## config.mk

```make
export PLATFORM = asap7
export DESIGN_NAME = pipe_skid_latch
export DESIGN_NICKNAME = d
export VERILOG_FILES = /design/src/rtl/pipe_pkg.sv /design/src/rtl/sat_counter.sv /design/src/rtl/pipe_skid_latch.sv
export SDC_FILE = /design/constraint.sdc
export NUM_CORES = 1
export LEC_CHECK = 0
export BUFFER_PORTS_ARGS = -buffer_cell BUFx4_ASAP7_75t_R
export CORE_ASPECT_RATIO = 0.5
export CORE_MARGIN = 0.75
export CORE_UTILIZATION = 30
export CORNER = TC
export DETAILED_ROUTE_END_ITERATION = 8
export MAX_ROUTING_LAYER = M5
export SETUP_SLACK_MARGIN = 2.0
export SLEW_MARGIN = 20
export SYNTH_ARGS = -nofsm -noshare
export SYNTH_HDL_FRONTEND = slang
export SYNTH_SLANG_ARGS = --single-unit
```

## constraint.sdc

```tcl
# times in ps, capacitances in fF
create_clock -name CLK -period 355 [get_ports CLK]
set_clock_uncertainty 15 [all_clocks]
set_input_delay 35.5 -clock CLK [delete_from_list [all_inputs] [get_ports CLK]]
set_output_delay 35.5 -clock CLK [all_outputs]
set_load 1 [all_outputs]
```

## src/rtl/pipe_pkg.sv

```systemverilog
// Shared types and defaults for the pipeline skid latch: state encoding,
// default widths and the state-to-occupancy decode.
package pipe_pkg;

    typedef enum logic [1:0] {
        EMPTY = 2'd0,
        BUSY  = 2'd1,
        FULL  = 2'd2
    } state_t;

    localparam int DATA_W_DEFAULT = 32;
    localparam int CNT_W_DEFAULT  = 16;

    // Live-entry count implied by each state; unused encodings report empty.
    function automatic logic [1:0] state_occupancy(input state_t s);
        logic [1:0] occ;
        case (s)
            EMPTY:   occ = 2'd0;
            BUSY:    occ = 2'd1;
            FULL:    occ = 2'd2;
            default: occ = 2'd0;
        endcase
        return occ;
    endfunction

endpackage

```

## src/rtl/sat_counter.sv

```systemverilog
// Saturating up-counter with synchronous clear; holds at all-ones.
module sat_counter import pipe_pkg::*; #(
    parameter int WIDTH = CNT_W_DEFAULT
) (
    input  logic             CLK,
    input  logic             nRST,
    input  logic             inc,
    input  logic             clear,
    output logic [WIDTH-1:0] count
);

    localparam logic [WIDTH-1:0] CNT_MAX = {WIDTH{1'b1}};
    localparam logic [WIDTH-1:0] CNT_ONE = {{(WIDTH-1){1'b0}}, 1'b1};

    logic [WIDTH-1:0] count_q;
    logic [WIDTH-1:0] count_d;

    // Next count: clear wins, otherwise step unless already saturated.
    always_comb begin
        count_d = count_q;
        if (clear) begin
            count_d = {WIDTH{1'b0}};
        end else if (inc && (count_q != CNT_MAX)) begin
            count_d = count_q + CNT_ONE;
        end else begin
            count_d = count_q;
        end
    end

    // Count register.
    always_ff @(posedge CLK or negedge nRST) begin
        if (!nRST) begin
            count_q <= {WIDTH{1'b0}};
        end else begin
            count_q <= count_d;
        end
    end

    assign count = count_q;

endmodule

```

## src/rtl/pipe_skid_latch.sv

```systemverilog
// Two-entry pipeline skid latch: main register drives the output, skid register
// absorbs one beat so in_ready depends on state only.
module pipe_skid_latch import pipe_pkg::*; #(
    parameter int DATA_W = DATA_W_DEFAULT,
    parameter int CNT_W  = CNT_W_DEFAULT
) (
    input  logic              CLK,
    input  logic              nRST,
    input  logic              flush,
    input  logic              in_valid,
    output logic              in_ready,
    input  logic [DATA_W-1:0] in_data,
    output logic              out_valid,
    input  logic              out_ready,
    output logic [DATA_W-1:0] out_data,
    output logic [1:0]        occupancy,
    output logic [CNT_W-1:0]  stall_cnt
);

    state_t            state_q, state_d;
    logic [DATA_W-1:0] main_q, main_d;
    logic [DATA_W-1:0] skid_q, skid_d;
    logic              in_ready_s;
    logic              out_valid_s;
    logic              xfer_in_s;
    logic              xfer_out_s;

    // Handshake flags decoded purely from the state register.
    always_comb begin
        in_ready_s  = 1'b1;
        out_valid_s = 1'b0;
        case (state_q)
            EMPTY: begin
                in_ready_s  = 1'b1;
                out_valid_s = 1'b0;
            end
            BUSY: begin
                in_ready_s  = 1'b1;
                out_valid_s = 1'b1;
            end
            FULL: begin
                in_ready_s  = 1'b0;
                out_valid_s = 1'b1;
            end
            default: begin
                in_ready_s  = 1'b1;
                out_valid_s = 1'b0;
            end
        endcase
    end

    assign xfer_in_s  = in_valid & in_ready_s;
    assign xfer_out_s = out_valid_s & out_ready;

    // Next state and data movement; flush squashes everything.
    always_comb begin
        state_d = state_q;
        main_d  = main_q;
        skid_d  = skid_q;
        if (flush) begin
            state_d = EMPTY;
            main_d  = {DATA_W{1'b0}};
            skid_d  = {DATA_W{1'b0}};
        end else begin
            case (state_q)
                EMPTY: begin
                    if (xfer_in_s) begin
                        main_d  = in_data;
                        state_d = BUSY;
                    end else begin
                        state_d = EMPTY;
                    end
                end
                BUSY: begin
                    if (xfer_in_s && xfer_out_s) begin
                        main_d  = in_data;
                        state_d = BUSY;
                    end else if (xfer_in_s) begin
                        skid_d  = in_data;
                        state_d = FULL;
                    end else if (xfer_out_s) begin
                        state_d = EMPTY;
                    end else begin
                        state_d = BUSY;
                    end
                end
                FULL: begin
                    // Input is blocked while full; a drain promotes the skid entry.
                    if (xfer_out_s) begin
                        main_d  = skid_q;
                        state_d = BUSY;
                    end else begin
                        state_d = FULL;
                    end
                end
                default: begin
                    state_d = EMPTY;
                    main_d  = {DATA_W{1'b0}};
                    skid_d  = {DATA_W{1'b0}};
                end
            endcase
        end
    end

    // State and payload registers.
    always_ff @(posedge CLK or negedge nRST) begin
        if (!nRST) begin
            state_q <= EMPTY;
            main_q  <= {DATA_W{1'b0}};
            skid_q  <= {DATA_W{1'b0}};
        end else begin
            state_q <= state_d;
            main_q  <= main_d;
            skid_q  <= skid_d;
        end
    end

    sat_counter #(
        .WIDTH (CNT_W)
    ) u_stall_cnt (
        .CLK   (CLK),
        .nRST  (nRST),
        .inc   (out_valid_s & ~out_ready),
        .clear (1'b0),
        .count (stall_cnt)
    );

    assign in_ready  = in_ready_s;
    assign out_valid = out_valid_s;
    assign out_data  = main_q;
    assign occupancy = state_occupancy(state_q);

endmodule

```

## asap7_excerpts/config.mk

```make
# Some lines of asap7/config.mk
# A value set with ?= is a default, which the design's own settings replace.
export DONT_USE_CELLS          = *x1p*_ASAP7* *xp*_ASAP7*
export DONT_USE_CELLS          += SDF* ICG*
export MIN_ROUTING_LAYER       ?= M2
export MIN_CLK_ROUTING_LAYER   ?= M4
export MAX_ROUTING_LAYER       ?= M7
```

## asap7_excerpts/tech.lef

```lef
# Some lines of asap7/lef/asap7_tech_1x_201209.lef
LAYER M2
  TYPE ROUTING ;
  DIRECTION HORIZONTAL ;
  WIDTH 0.018 ;
  PITCH 0.045 0.036 ;
END M2
LAYER M3
  TYPE ROUTING ;
  DIRECTION VERTICAL ;
  PITCH 0.036 ;
  WIDTH 0.018 ;
END M3
LAYER M4
  TYPE ROUTING ;
  DIRECTION HORIZONTAL ;
  PITCH 0.048 ;
  WIDTH 0.024 ;
END M4
LAYER M5
  TYPE ROUTING ;
  DIRECTION VERTICAL ;
  PITCH 0.048 ;
  WIDTH 0.024 ;
END M5
LAYER M6
  TYPE ROUTING ;
  DIRECTION HORIZONTAL ;
  PITCH 0.064 ;
  WIDTH 0.032 ;
END M6
LAYER M7
  TYPE ROUTING ;
  DIRECTION VERTICAL ;
  PITCH 0.064 ;
  WIDTH 0.032 ;
  TYPE ROUTING ;
  DIRECTION VERTICAL ;
END M7
# Some lines of asap7/lef/asap7sc7p5t_28_R_1x_220121a.lef
SITE asap7sc7p5t
  CLASS CORE ;
  SIZE 0.054 BY 0.270 ;
END asap7sc7p5t
```

## asap7_excerpts/setRC.tcl

```tcl
# Some lines of asap7/setRC.tcl
# kohm/um and fF/um, for estimates until the routed wires are extracted.
set_layer_rc -layer M2 -resistance 4.62311E-02 -capacitance 1.84542E-01
set_layer_rc -layer M3 -resistance 3.63251E-02 -capacitance 1.53955E-01
set_layer_rc -layer M4 -resistance 2.03083E-02 -capacitance 1.89434E-01
set_layer_rc -layer M5 -resistance 1.93005E-02 -capacitance 1.71593E-01
set_layer_rc -layer M6 -resistance 1.18619E-02 -capacitance 1.76146E-01
set_layer_rc -layer M7 -resistance 1.25311E-02 -capacitance 1.47030E-01
set_wire_rc -signal -resistance 3.23151E-02 -capacitance 1.73323E-01
set_wire_rc -clock -resistance 5.13971E-02 -capacitance 1.44549E-01
```

## asap7_excerpts/cells.lib

```liberty
/* Parts of the Liberty data used for synthesis and timing (excerpt, values as in the source).
   Cells: for some kinds of gate, the type with the most instances after synthesis (run 1). Some
   cells of the worst setup path after layout (run 1) are included. Some of that path's arcs have
   their delay table, with only the index points near the path's slews and loads. Further tables are
   examples, with their first few index points only. Units and nominal conditions, the same in each
   file, are given once. Other cells, attributes and tables are omitted. */
/* asap7/lib/NLDM/asap7sc7p5t_INVBUF_RVT_TT_nldm_220122.lib.gz */
library (asap7sc7p5t_INVBUF_RVT_TT_nldm_211120) {
  delay_model : table_lookup;
  capacitive_load_unit (1,ff);
  leakage_power_unit : "1pW";
  time_unit : "1ps";
  voltage_unit : "1V";
  nom_temperature : 25;
  nom_voltage : 0.7;
  operating_conditions (PVT_0P7V_25C) {
    process : 1;
    temperature : 25;
    voltage : 0.7;
  }
  lu_table_template (delay_template_7x7_x1) {
    variable_1 : input_net_transition;
    variable_2 : total_output_net_capacitance;
  }
  cell (BUFx2_ASAP7_75t_R) {
    area : 0.0729;
    leakage_power () {
      value : 136.426;
    }
    pin (Y) {
      direction : output;
      function : "A";
    }
    pin (A) {
      direction : input;
      capacitance : 0.534279;
    }
  }
  cell (BUFx4_ASAP7_75t_R) {
    area : 0.10206;
    pin (Y) {
      direction : output;
      function : "A";
      timing () {
        related_pin : "A";
        timing_sense : positive_unate;
        timing_type : combinational;
        cell_fall (delay_template_7x7_x1) {
          index_1 ("10, 20, 40");
          index_2 ("2.88, 5.76, 11.52, 23.04, 46.08, 92.16, 184.32");
          values ( \
            "27.8941, 31.5193, 37.4587, 47.7371, 66.9636, 104.715, 179.896", \
            "31.4725, 35.1102, 41.0524, 51.3385, 70.5737, 108.308, 183.491", \
            "38.9116, 42.5448, 48.4766, 58.6905, 77.8623, 115.406, 190.55" \
          );
        }
      }
    }
    pin (A) {
      direction : input;
      capacitance : 0.538751;
    }
  }
  cell (INVx1_ASAP7_75t_R) {
    area : 0.04374;
    leakage_power () {
      value : 51.1588;
    }
    pin (Y) {
      direction : output;
      function : "!A";
    }
    pin (A) {
      direction : input;
      capacitance : 0.619928;
    }
  }
}
/* asap7/lib/NLDM/asap7sc7p5t_SEQ_RVT_TT_nldm_220123.lib */
library (asap7sc7p5t_SEQ_RVT_TT_nldm_220123) {
  lu_table_template (delay_template_7x7) {
    variable_1 : input_net_transition;
    variable_2 : total_output_net_capacitance;
  }
  power_lut_template (passive_power_template_7x1) {
    variable_1 : input_transition_time;
  }
  cell (DFFASRHQNx1_ASAP7_75t_R) {
    area : 0.37908;
    leakage_power () {
      value : 288.555;
    }
    pin (QN) {
      direction : output;
      function : "IQN";
      timing () {
        related_pin : "CLK";
        timing_sense : non_unate;
        timing_type : rising_edge;
        cell_fall (delay_template_7x7) {
          index_1 ("10, 20, 40");
          index_2 ("2.88, 5.76");
          values ( \
            "68.9454, 82.3745", \
            "72.3062, 85.7377", \
            "77.9739, 91.4094" \
          );
        }
      }
    }
    pin (CLK) {
      direction : input;
      capacitance : 0.462899;
      internal_power () {
        when : "(!D * !RESETN * !SETN * !QN)";
        rise_power (passive_power_template_7x1) {
          index_1 ("5, 10");
          values ( \
            "0.267014, 0.264108" \
          );
        }
      }
    }
    pin (D) {
      direction : input;
      capacitance : 0.561679;
    }
    pin (RESETN) {
      direction : input;
      capacitance : 0.73979;
    }
    pin (SETN) {
      direction : input;
      capacitance : 1.07945;
    }
    ff (IQN,IQNN) {
      clear : "!SETN";
      clocked_on : "CLK";
      next_state : "!D";
      preset : "!RESETN";
    }
  }
}
/* asap7/lib/NLDM/asap7sc7p5t_SIMPLE_RVT_TT_nldm_211120.lib.gz */
library (asap7sc7p5t_SIMPLE_RVT_TT_nldm_211120) {
  lu_table_template (delay_template_7x7_x1) {
    variable_1 : input_net_transition;
    variable_2 : total_output_net_capacitance;
  }
  power_lut_template (power_template_7x7_x1) {
    variable_1 : input_transition_time;
    variable_2 : total_output_net_capacitance;
  }
  cell (AND2x2_ASAP7_75t_R) {
    area : 0.08748;
    pin (Y) {
      direction : output;
      function : "(A * B)";
      timing () {
        related_pin : "A";
        timing_sense : positive_unate;
        timing_type : combinational;
        cell_fall (delay_template_7x7_x1) {
          index_1 ("80, 160, 320");
          index_2 ("1.44, 2.88");
          values ( \
            "42.0096, 45.4473", \
            "56.0245, 59.8294", \
            "75.3548, 79.7091" \
          );
        }
      }
    }
    pin (A) {
      direction : input;
      capacitance : 0.483326;
    }
    pin (B) {
      direction : input;
      capacitance : 0.526322;
    }
  }
  cell (NAND2x1_ASAP7_75t_R) {
    area : 0.08748;
    leakage_power () {
      value : 91.2355;
    }
    pin (Y) {
      direction : output;
      function : "(!A) + (!B)";
    }
    pin (A) {
      direction : input;
      capacitance : 0.990183;
    }
    pin (B) {
      direction : input;
      capacitance : 0.990331;
    }
  }
  cell (OR3x1_ASAP7_75t_R) {
    area : 0.08748;
    leakage_power () {
      value : 98.7865;
    }
    pin (Y) {
      direction : output;
      function : "(A) + (B) + (C)";
      internal_power () {
        related_pin : "C";
        rise_power (power_template_7x7_x1) {
          index_1 ("5, 10");
          index_2 ("0.72, 1.44");
          values ( \
            "0.0965984, 0.10064", \
            "0.0930368, 0.0970033" \
          );
        }
      }
    }
    pin (A) {
      direction : input;
      capacitance : 0.591509;
    }
    pin (B) {
      direction : input;
      capacitance : 0.553062;
    }
    pin (C) {
      direction : input;
      capacitance : 0.553348;
    }
  }
}
```

# The excerpt's cells in the synthesized netlist (run 1)
# synth_cell_usage
cell	n	total_area_um2
DFFASRHQNx1	82	31.085
INVx1	76	3.324
OR3x1	39	3.412
NAND2x1	37	3.237
BUFx2	37	2.697
AND2x2	3	0.262
other types (19)	185	22.657
all cells	459	66.674

# Worst setup path after layout (run 1), arc by arc
# With extracted wires. A load is pins plus wire; the timer also models wire resistance, so a delay can differ from the table's value at that load.
# layout_launch
path_type	reg2out
launch_clock_arrival_ps	63.8
# layout_arcs
cell	pins	edges	input_wire_delay_ps	input_slew_ps	fanout	output_load_fF	cell_delay_ps	out_arrival_ps
DFFASRHQNx1	CLK->QN	rise->fall	0.0	23.8	4	2.95	73.7	137.4
BUFx4	A->Y	fall->fall	0.1	38.8	52	46.56	58.1	195.7
AND2x2	A->Y	fall->fall	19.7	116.5	1	0.60	46.3	261.7
BUFx4	A->Y	fall->fall	0.0	11.3	1	1.24	26.3	288.0
# layout_capture
arrival_ps	288.1
required_ps	304.5
slack_ps	16.4

==> results of run 1 <==
-- metal layers --
metal | share of wire | wire length, um | track usage | vias up
M7 | 0 | 0 | - | -
M5 | 0.041 | 61 | 0.0195 | 0
M1 | - | - | - | 1890
M2 | 0.41 | 598 | 0.160 | 2833
M6 | 0 | 0 | - | 0
M3 | 0.49 | 729 | 0.132 | 231
M4 | 0.058 | 86 | 0.0223 | 89
-- cells in the final DEF (no fill, tap or decap), drive strengths merged --
cell	n
AND2	3
NOR3	2
OR5	27
OR4	17
OR2	4
OA211	1
AOI211	32
OR3	40
OAI21	36
XNOR2	10
NAND2	37
TIEHI	82
AND4	32
AND5	1
DFFASRHQN	82
AO21	4
OA21	4
INV	79
BUF	152
NOR2	4
AOI21	3
-- cell type report --
type / count / area (um^2) / area share
Clock buffer: 13 / 1.41 / 0.0169
Clock inverter: 3 / 0.277 / 0.00330
Inverter: 76 / 3.32 / 0.0396
Multi-Input combinational cell: 257 / 28.9 / 0.345
Sequential cell: 82 / 31.1 / 0.370
Tap cell: 76 / 2.22 / 0.0264
Tie cell: 82 / 3.59 / 0.0427
Timing Repair Buffer: 139 / 13.1 / 0.156
-- what timing repair did --
item	4_1_cts	5_1_grt
resized for setup	0	2
setup endpoints to repair	0	1
hold buffers	35	0
hold endpoints to repair	64	0
-- cell families (layout without fill, tap and decap cells) --
group / after synthesis / count (layout) / synth area share
compound gates: 80 / 80 / 0.165
xor+xnor: 10 / 10 / 0.0243
buf+inv: 119 / 231 / 0.0991
flops: 82 / 82 / 0.466
other cells: 1 / 82 / 0.000656
simple gates: 167 / 167 / 0.244
-- power by group --
part | internal (W) | leakage (nW) | switching (W)
clock network | 0.0000743 | 2.02 | 0.0000977
logic | 0.000113 | 39.9 | 0.000107
registers | 0.000234 | 12.9 | 0.0000304
total | 0.000422 | 54.8 | 0.000235
-- registers in the layout, indices dropped and copies added (netlist names) --
| signal | cells |
|---|---|
| u_stall_cnt.count | 16 |
| out_data | 32 |
| skid_q | 32 |
| state_q | 2 |
-- through the flow --
stage | power [W] | cell area [um^2] | util
6_report | 0.000657 | 83.9 | 0.388
5_1_grt | 0.000684 | 83.9 | 0.388
4_1_cts | 0.000662 | 83.9 | 0.388
3_5_place_dp | 0.000486 | 79.7 | 0.369
3_3_place_gp | 0.000485 | 79.7 | 0.369
2_1_floorplan | 0.000401 | 70.2 | -
-- worst paths after layout --
kind / start / to / slack, ps / cells after the start
setup / recovery: state_q[1] / occupancy[0] / 16 / 3
hold / removal: flush / out_data[28] / 2 / 2
setup reg to reg: state_q[0] / u_stall_cnt.count[11] / 52 / 4
hold reg to reg: skid_q[13] / skid_q[13] / 40 / 1
max in group asynchronous: nRST / out_data[15] / 265 / 2
min in group asynchronous: nRST / u_stall_cnt.count[9] / 4 / 2
==> flow_metrics.py, run 1 <==
metrics = {
    "route": {
        "post_drt_via_cell_ratio": 6.93,
        "first_pass_iters": 4,
        "drt-total-wl_mm": 1.48,
        "wl_per_cell_um": 2.03,
        "first_iter_violations": 154,
        "drtAntennaViolNets": 0,
        "drc_errors": 0,
        "vias": 5043,
    },
    "die": {
        "ios": 89,
        "die_h_um": 12.0,
        "die_area_um2": 272,
        "core_area_um2": 216,
        "die_x_um": 22.6,
        "initial_core_util": 0.309,
        "rows": 38,
    },
    "sta": {
        "min_period_ps": 339,
        "final_max_slew_viol_count": 0,
        "hold_violations": 0,
        "setup_viol": 0,
        "maxSlewHeadroom": 0.351,
        "rsz0062_at_grt": "no",
        "final.setup.tns_ps": 0,
        "post-route-period-util": 0.954,
        "hold_ws_ps": 2.26,
        "fmax_mhz": 2950,
        "max_slew.worst_pin.slew_ps": 208,
        "setup_ws_ps": 16.4,
    },
    "grt": {
        "grt_pass1_wl_mm": 2.43,
        "grt_max_degree": 83,
        "grt-ovfl-total": 0,
        "grt_pass1_vias": 4943,
        "grt_use_total": 0.0887,
    },
    "critical_path": {
        "cpLargestDelayFamily": "buffers and inverters",
        "cp_common_cell": "BUFx4",
        "slowest_stage": "DFFASRHQNx1",
        "end_kind": "primary output",
        "crit_chain": "BUFx4 -> AND2x2 -> BUFx4",
        "critPathBufInv": 2,
        "max_stage_delay_ps": 74,
        "criticalPathCategory": "reg -> out",
        "worstPathArrival_ps": 288,
        "crit_path_max_fanout": 52,
        "required_ps": 305,
        "worst_setup_path_start_kind": "flop",
    },
    "synth": {
        "synth_area_leaders": "DFFASRHQNx1, AOI211x1, OAI21x1",
        "syn_area_um2": 66.7,
        "async_reset_ff_frac": 1.00,
        "ys_types": 25,
        "synthFlopType": "DFFASRHQNx1",
        "syn_inst": 459,
        "yosysSeqAreaShare": 0.466,
        "syn_area_per_cell_um2": 0.145,
        "yosys.area.top_type": "DFFASRHQNx1",
        "synth_top_area_share": 0.466,
        "netlist_top_cells_count": "DFFASRHQNx1, INVx1, OR3x1, BUFx2, NAND2x1",
        "ys_warn_count": 1,
        "yosysMostFrequentCell": "DFFASRHQNx1",
        "ys_seq_elements": 82,
    },
    "cells_and_area": {
        "areaGrowthSynthToFinish_pct": 25.9,
        "antenna_cells": 0,
        "final_nets": 684,
        "fill_cells": 1076,
        "final_cell_count_no_fill": 728,
        "drive_gt1_frac": 0.271,
    },
    "power": {
        "power.leakage_nw": 54.8,
        "power_density_nw_per_um2": 7830,
        "max-vdd-ir-drop_uv": 2210,
    },
    "cts": {
        "cts_num_sinks": 82,
        "h-tree-depth": 3,
        "clock_latency_ps": 66,
        "clock_tree.root_cell": "BUFx4",
        "post-cts-setup-buffer-count": 0,
        "numCtsBuffers": 9,
        "clock_path_buffers": 2,
        "cts_tree": "done",
        "clk_pin_slew_ps": 27,
    },
    "placed_design": {
        "dp_cells": 677,
        "dp_hpwl_um": 972,
        "place_ws_ps": 55.1,
        "gp_congestion": 0.581,
        "io_buffer_count": 88,
    },
    "hold_path": {
        "hp-class": "in -> reg",
    },
    "job": {
        "drv_cap": 0,
    },
    "status": {
        "outcome": "finished, final reports clean",
    },
}
Power figures use the tool's default switching activity.
==> run 2, diff against run 1 <==
--- a/config.mk
+++ b/config.mk
@@ -11,9 +11,13 @@
 export CORE_UTILIZATION = 30
 export CORNER = TC
 export DETAILED_ROUTE_END_ITERATION = 8
+export HOLD_SLACK_MARGIN = 8.0
 export MAX_ROUTING_LAYER = M5
+export REMOVE_ABC_BUFFERS = 1
 export SETUP_SLACK_MARGIN = 2.0
 export SLEW_MARGIN = 20
 export SYNTH_ARGS = -nofsm -noshare
 export SYNTH_HDL_FRONTEND = slang
+export SYNTH_HIERARCHICAL = 1
+export SYNTH_MINIMUM_KEEP_SIZE = 0
 export SYNTH_SLANG_ARGS = --single-unit
==> flow_metrics.py, run 2 <==
metrics = {
    "status": {
        "outcome": "finished, violations left",
        "failed_checks": "negative hold slack",
    },
    "sta": {
        "final_max_slew_viol_count": 0,
        "fmax_mhz": 2930,
        "rsz0062_at_grt": "no",
        "hold_ws_ps": -6.50,
        "setup_viol": 0,
        "min_period_ps": 341,
        "hold_violations": 3,
        "max_slew.worst_pin.slew_ps": 243,
        "post-route-period-util": 0.961,
        "maxSlewHeadroom": 0.240,
    },
    "cells_and_area": {
        "fill_cells": 1030,
        "drive_gt1_frac": 0.343,
        "layout_commonest_cell": "BUFx4",
        "final_cell_count_no_fill": 703,
        "seq_area_um2": 31.1,
        "multi_input_area_um2": 24.6,
        "areaGrowthSynthToFinish_pct": 29.4,
        "antenna_cells": 0,
        "mostFrequentLayoutCells": "BUFx4, DFFASRHQNx1, TIEHIx1",
        "final_nets": 661,
    },
    "power": {
        "power.leakage_nw": 56.7,
        "max-vdd-ir-drop_uv": 2040,
        "power_density_nw_per_um2": 6030,
    },
    "cts": {
        "clock_path_buffers": 2,
        "clk_pin_slew_ps": 25,
        "clock_latency_ps": 65,
        "cts_num_sinks": 82,
        "clock_tree.root_cell": "BUFx4",
        "cts_tree": "done",
        "h-tree-depth": 3,
        "numCtsBuffers": 9,
    },
    "die": {
        "die_area_um2": 253,
        "die_x_um": 21.8,
        "ios": 89,
        "die_h_um": 11.6,
        "rows": 37,
        "core_area_um2": 202,
        "initial_core_util": 0.305,
    },
    "synth": {
        "yosysMostFrequentCell": "DFFASRHQNx1",
        "ys_types": 31,
        "async_reset_ff_frac": 1.00,
        "synth_top_area_share": 0.505,
        "synth_area_leaders": "DFFASRHQNx1, OR4x1, OA21x2",
        "syn_area_per_cell_um2": 0.149,
        "syn_area_um2": 61.5,
        "synth_comb_area_leader": "compound AO/OA/AOI/OAI gates",
        "ys_seq_elements": 82,
        "netlist_top_cells_count": "DFFASRHQNx1, INVx1, OR4x1, OA21x2, NAND2x1",
        "synthSimpleGateAreaFrac": 0.165,
        "yosysSeqAreaShare": 0.505,
        "synthFlopType": "DFFASRHQNx1",
        "synthAdderAreaFrac": 0,
        "syn_inst": 413,
        "synth_compound_area_frac": 0.230,
        "synth-xor-area-share": 0.00545,
        "ys_warn_count": 33,
        "yosys.area.top_type": "DFFASRHQNx1",
    },
    "route": {
        "wl_m3_um": 679,
        "vias": 4679,
        "wl_per_cell_um": 1.90,
        "post_drt_via_cell_ratio": 6.66,
        "drt-total-wl_mm": 1.34,
        "first_iter_violations": 134,
        "m2Wirelength_um": 515,
        "drc_errors": 0,
        "drtAntennaViolNets": 0,
        "first_pass_iters": 4,
        "routed-wl-m4_um": 78,
    },
    "grt": {
        "grt_max_degree": 83,
        "grt_use_total": 0.0852,
        "grt_pass1_vias": 4640,
        "grt-ovfl-total": 0,
        "grt_pass1_wl_mm": 2.18,
    },
    "critical_path": {
        "end_kind": "flop",
        "crit_path_max_fanout": 21,
        "criticalPathCategory": "reg -> reg",
        "worstPathArrival_ps": 370,
        "required_ps": 384,
        "worst_setup_path_start_kind": "flop",
    },
    "placed_design": {
        "io_buffer_count": 88,
        "dp_hpwl_um": 916,
        "gp_congestion": 0.557,
        "dp_cells": 641,
    },
    "hold_path": {
        "hp-class": "in -> async",
    },
    "job": {
        "drv_cap": 0,
    },
}
[run 2: cell types whose count changed after synthesis, moves of 22 or more]
cell / previous run / this run
AOI211x1: 32 / 1
OA21x2: 4 / 38
OR3x1: 39 / 9
OR5x1: 27 / 1
OR4x1: 17 / 39
AND4x1: 32 / 0
[run 2: cells by family (layout without fill, tap and decap cells)]
family / count (synthesis) / in the layout
simple gates: 107 / 107
flops: 82 / 82
xor+xnor: 2 / 2
buf+inv: 97 / 231
compound gates: 122 / 122
other cells: 3 / 85
[run 2: worst paths after layout]
path	start	to	slack, ps	cells after the start
worst max-delay path	state_q[1]	out_data[16]	14	6
worst min-delay path	nRST	skid_q[21]	-7	2
worst max register to register	state_q[1]	out_data[16]	14	6
worst min register to register	skid_q[12]	skid_q[12]	40	1
max in group asynchronous	nRST	skid_q[18]	260	2
min in group CLK	in_data[10]	skid_q[10]	13	5
[run 2: repair_timing]
action	4_1_cts	5_1_grt
hold endpoints to repair	147	0
resized for setup	0	1
setup endpoints to repair	0	21
setup buffers	0	0
hold buffers	46	0
[run 2: per-stage QoR]
stage / TNS (ps) / worst slack [ps] / total power, W / utilization / area [um^2]
finish: 0 / 14.0 / 0.000481 / 0.395 / 79.7
global route: 0 / 3.04 / 0.000501 / 0.395 / 79.7
CTS: 0 / 8.00 / 0.000485 / 0.395 / 79.6
detailed placement: 0 / 9.54 / 0.000315 / 0.370 / 74.7
global placement: 0 / 12.4 / 0.000314 / 0.370 / 74.7
floorplan: -8492 / -178 / 0.000265 / - / 62.4
[run 2: layout make-up]
type | count | share of cell area
Timing Repair Buffer | 147 | 0.169
Tie cell | 85 | 0.0467
Multi-Input combinational cell | 231 | 0.309
Clock inverter | 6 | 0.00622
Inverter | 68 | 0.0375
Tap cell | 74 | 0.0271
Sequential cell | 82 | 0.390
Clock buffer | 10 | 0.0137
[run 2: routing by layer]
| layer | vias to the layer above | GRT usage | part of all wire |
|---|---|---|---|
| M1 | 1770 | - | - |
| M2 | 2579 | 0.143 | 0.39 |
| M3 | 248 | 0.138 | 0.51 |
| M4 | 82 | 0.0182 | 0.058 |
| M5 | 0 | 0.0206 | 0.046 |
| M6 | 0 | - | 0 |
| M7 | - | - | 0 |
[run 2: worst max-delay path, cell delays in order, from the launching register on]
cell	delay (ps)
DFFASRHQNx1	79
BUFx4f	46
AND2x4	32
OA21x2	34
OR3x1	35
BUFx3	48
OAI22x1	24
[run 2: report_power, final]
part / total, W / leakage (nW) / switching (W) / internal [W]
Sequential: 0.000195 / 12.3 / 0.00000831 / 0.000187
Clock: 0.000163 / 1.88 / 0.000100 / 0.0000630
Combinational: 0.000122 / 42.6 / 0.0000634 / 0.0000587
Total: 0.000481 / 56.7 / 0.000172 / 0.000309
==> run 3, diff against run 2 <==
==> constraint.sdc (replaced) <==
# times in ps, capacitances in fF
create_clock -name CLK -period 390 [get_ports CLK]
set_clock_uncertainty 15 [all_clocks]
set_input_delay 39 -clock CLK [delete_from_list [all_inputs] [get_ports CLK]]
set_output_delay 39 -clock CLK [all_outputs]
set_load 1 [all_outputs]
==> flow_metrics.py, run 3 (same netlist as run 2, synthesis figures left out) <==
metrics = {
    "cts": {
        "cts_tree": "done",
        "numCtsBuffers": 9,
        "cts_num_sinks": 82,
        "cts_resized": 0,
        "clk_pin_slew_ps": 24,
        "h-tree-depth": 3,
        "clock_tree.root_cell": "BUFx4",
        "post-cts-setup-buffer-count": 0,
        "clock_path_buffers": 2,
        "postCtsHoldBufs": 45,
        "clock_latency_ps": 64,
    },
    "cells_and_area": {
        "final_nets": 657,
        "antenna_cells": 0,
        "fill_cells": 1012,
        "fin_area_um2": 79.5,
        "areaGrowthSynthToFinish_pct": 29.2,
        "drive_gt1_frac": 0.339,
        "mostFrequentLayoutCells": "BUFx4, DFFASRHQNx1, TIEHIx1",
        "layout_commonest_cell": "BUFx4",
    },
    "sta": {
        "post-route-period-util": 0.897,
        "final.setup.tns_ps": 0,
        "maxSlewHeadroom": 0.315,
        "setup_viol": 0,
        "fmax_mhz": 2860,
        "final_max_slew_viol_count": 0,
        "max_slew.worst_pin.slew_ps": 219,
        "rsz0062_at_grt": "no",
        "min_period_ps": 350,
        "hold_violations": 0,
    },
    "critical_path": {
        "worstPathArrival_ps": 381,
        "max_stage_delay_ps": 74,
        "slowest_stage": "DFFASRHQNx1",
        "crit_path_max_fanout": 35,
        "criticalPathCategory": "reg -> reg",
        "worst_setup_path_start_kind": "flop",
        "required_ps": 421,
        "end_kind": "flop",
        "crit_chain": "BUFx3 -> AND2x4 -> OA21x2 -> BUFx3 -> NOR3x1 -> OA21x2",
    },
    "placed_design": {
        "postPlaceCellArea_um2": 74.5,
        "io_buffer_count": 88,
        "dp_hpwl_um": 907,
        "gp_congestion": 0.551,
    },
    "route": {
        "drtAntennaViolNets": 0,
        "drt-total-wl_mm": 1.33,
        "post_drt_via_cell_ratio": 6.60,
        "first_iter_violations": 132,
        "drc_errors": 0,
        "vias": 4612,
        "wl_per_cell_um": 1.90,
        "first_pass_iters": 3,
    },
    "grt": {
        "grt_use_total": 0.0849,
        "grt_pass1_wl_mm": 2.18,
        "grt_pass1_vias": 4570,
        "grt-ovfl-total": 0,
        "grt_max_degree": 83,
    },
    "power": {
        "max-vdd-ir-drop_uv": 1810,
        "power_density_nw_per_um2": 5560,
        "power.leakage_nw": 56.5,
    },
    "die": {
        "die_area_um2": 253,
        "initial_core_util": 0.305,
        "core_area_um2": 202,
        "ios": 89,
        "die_h_um": 11.6,
        "rows": 37,
        "die_x_um": 21.8,
    },
    "status": {
        "outcome": "finished, final reports clean",
    },
    "hold_path": {
        "hp-class": "in -> async",
    },
    "job": {
        "drv_cap": 0,
    },
}
## run 3: changes by cell type in the layout (fill, tap and decap cells not counted), sizes merged
cell / before / now
INV: 74 / 72
BUF: 157 / 155
## run 3: report_power, final
part | total, W | internal, W | switching [W]
Combinational | 0.000111 | 0.0000533 | 0.0000578
Clock | 0.000153 | 0.0000674 | 0.0000859
Sequential | 0.000178 | 0.000170 | 0.00000742
## run 3: critical path, delay by kind of cell, from the launching register on
kind / cells / cell delay (ps)
compound gates: 2 / 58
flops: 1 / 74
simple gates: 2 / 87
buf+inv: 2 / 89
## run 3: metal layers
| layer | routed length (um) | vias to the layer above | GRT usage |
|---|---|---|---|
| M5 | 56 | 0 | 0.0186 |
| M3 | 662 | 221 | 0.136 |
| M7 | 0 | - | - |
| M2 | 530 | 2554 | 0.145 |
| M4 | 80 | 75 | 0.0188 |
| M6 | 0 | 0 | - |
| M1 | - | 1762 | - |
## run 3: worst paths after layout
kind,startpoint,endpoint,slack (ps),cells past startpoint
setup / recovery,state_q[1],out_data[24],40,6
hold / removal,nRST,skid_q[21],7,2
setup reg to reg,state_q[1],out_data[24],40,6
hold reg to reg,skid_q[10],skid_q[10],40,1
max in group asynchronous,nRST,skid_q[15],295,2
min in group CLK,in_data[11],skid_q[11],18,5
## run 3: final cells by class
| cell class | count | area (um^2) | share of cell area |
|---|---|---|---|
| Sequential cell | 82 | 31.1 | 0.391 |
| Clock inverter | 4 | 0.292 | 0.00367 |
| Tie cell | 85 | 3.72 | 0.0468 |
| Inverter | 68 | 2.99 | 0.0376 |
| Multi-Input combinational cell | 231 | 24.6 | 0.310 |
| Tap cell | 74 | 2.16 | 0.0271 |
| Timing Repair Buffer | 143 | 13.3 | 0.167 |
| Clock buffer | 12 | 1.37 | 0.0172 |
## run 3: stage by stage
stage / util / power (W) / hold slack (ps) / worst slack (ps) / instances
floorplan: - / 0.000241 / 2.84 / -143 / 466
global placement: 0.369 / 0.000286 / 40.7 / 48.1 / 638
detailed placement: 0.369 / 0.000287 / 41.3 / 46.7 / 638
CTS: 0.394 / 0.000446 / 12.1 / 41.7 / 699
global route: 0.394 / 0.000458 / 12.7 / 24.7 / 699
finish: 0.394 / 0.000442 / 7.44 / 40.3 / 699
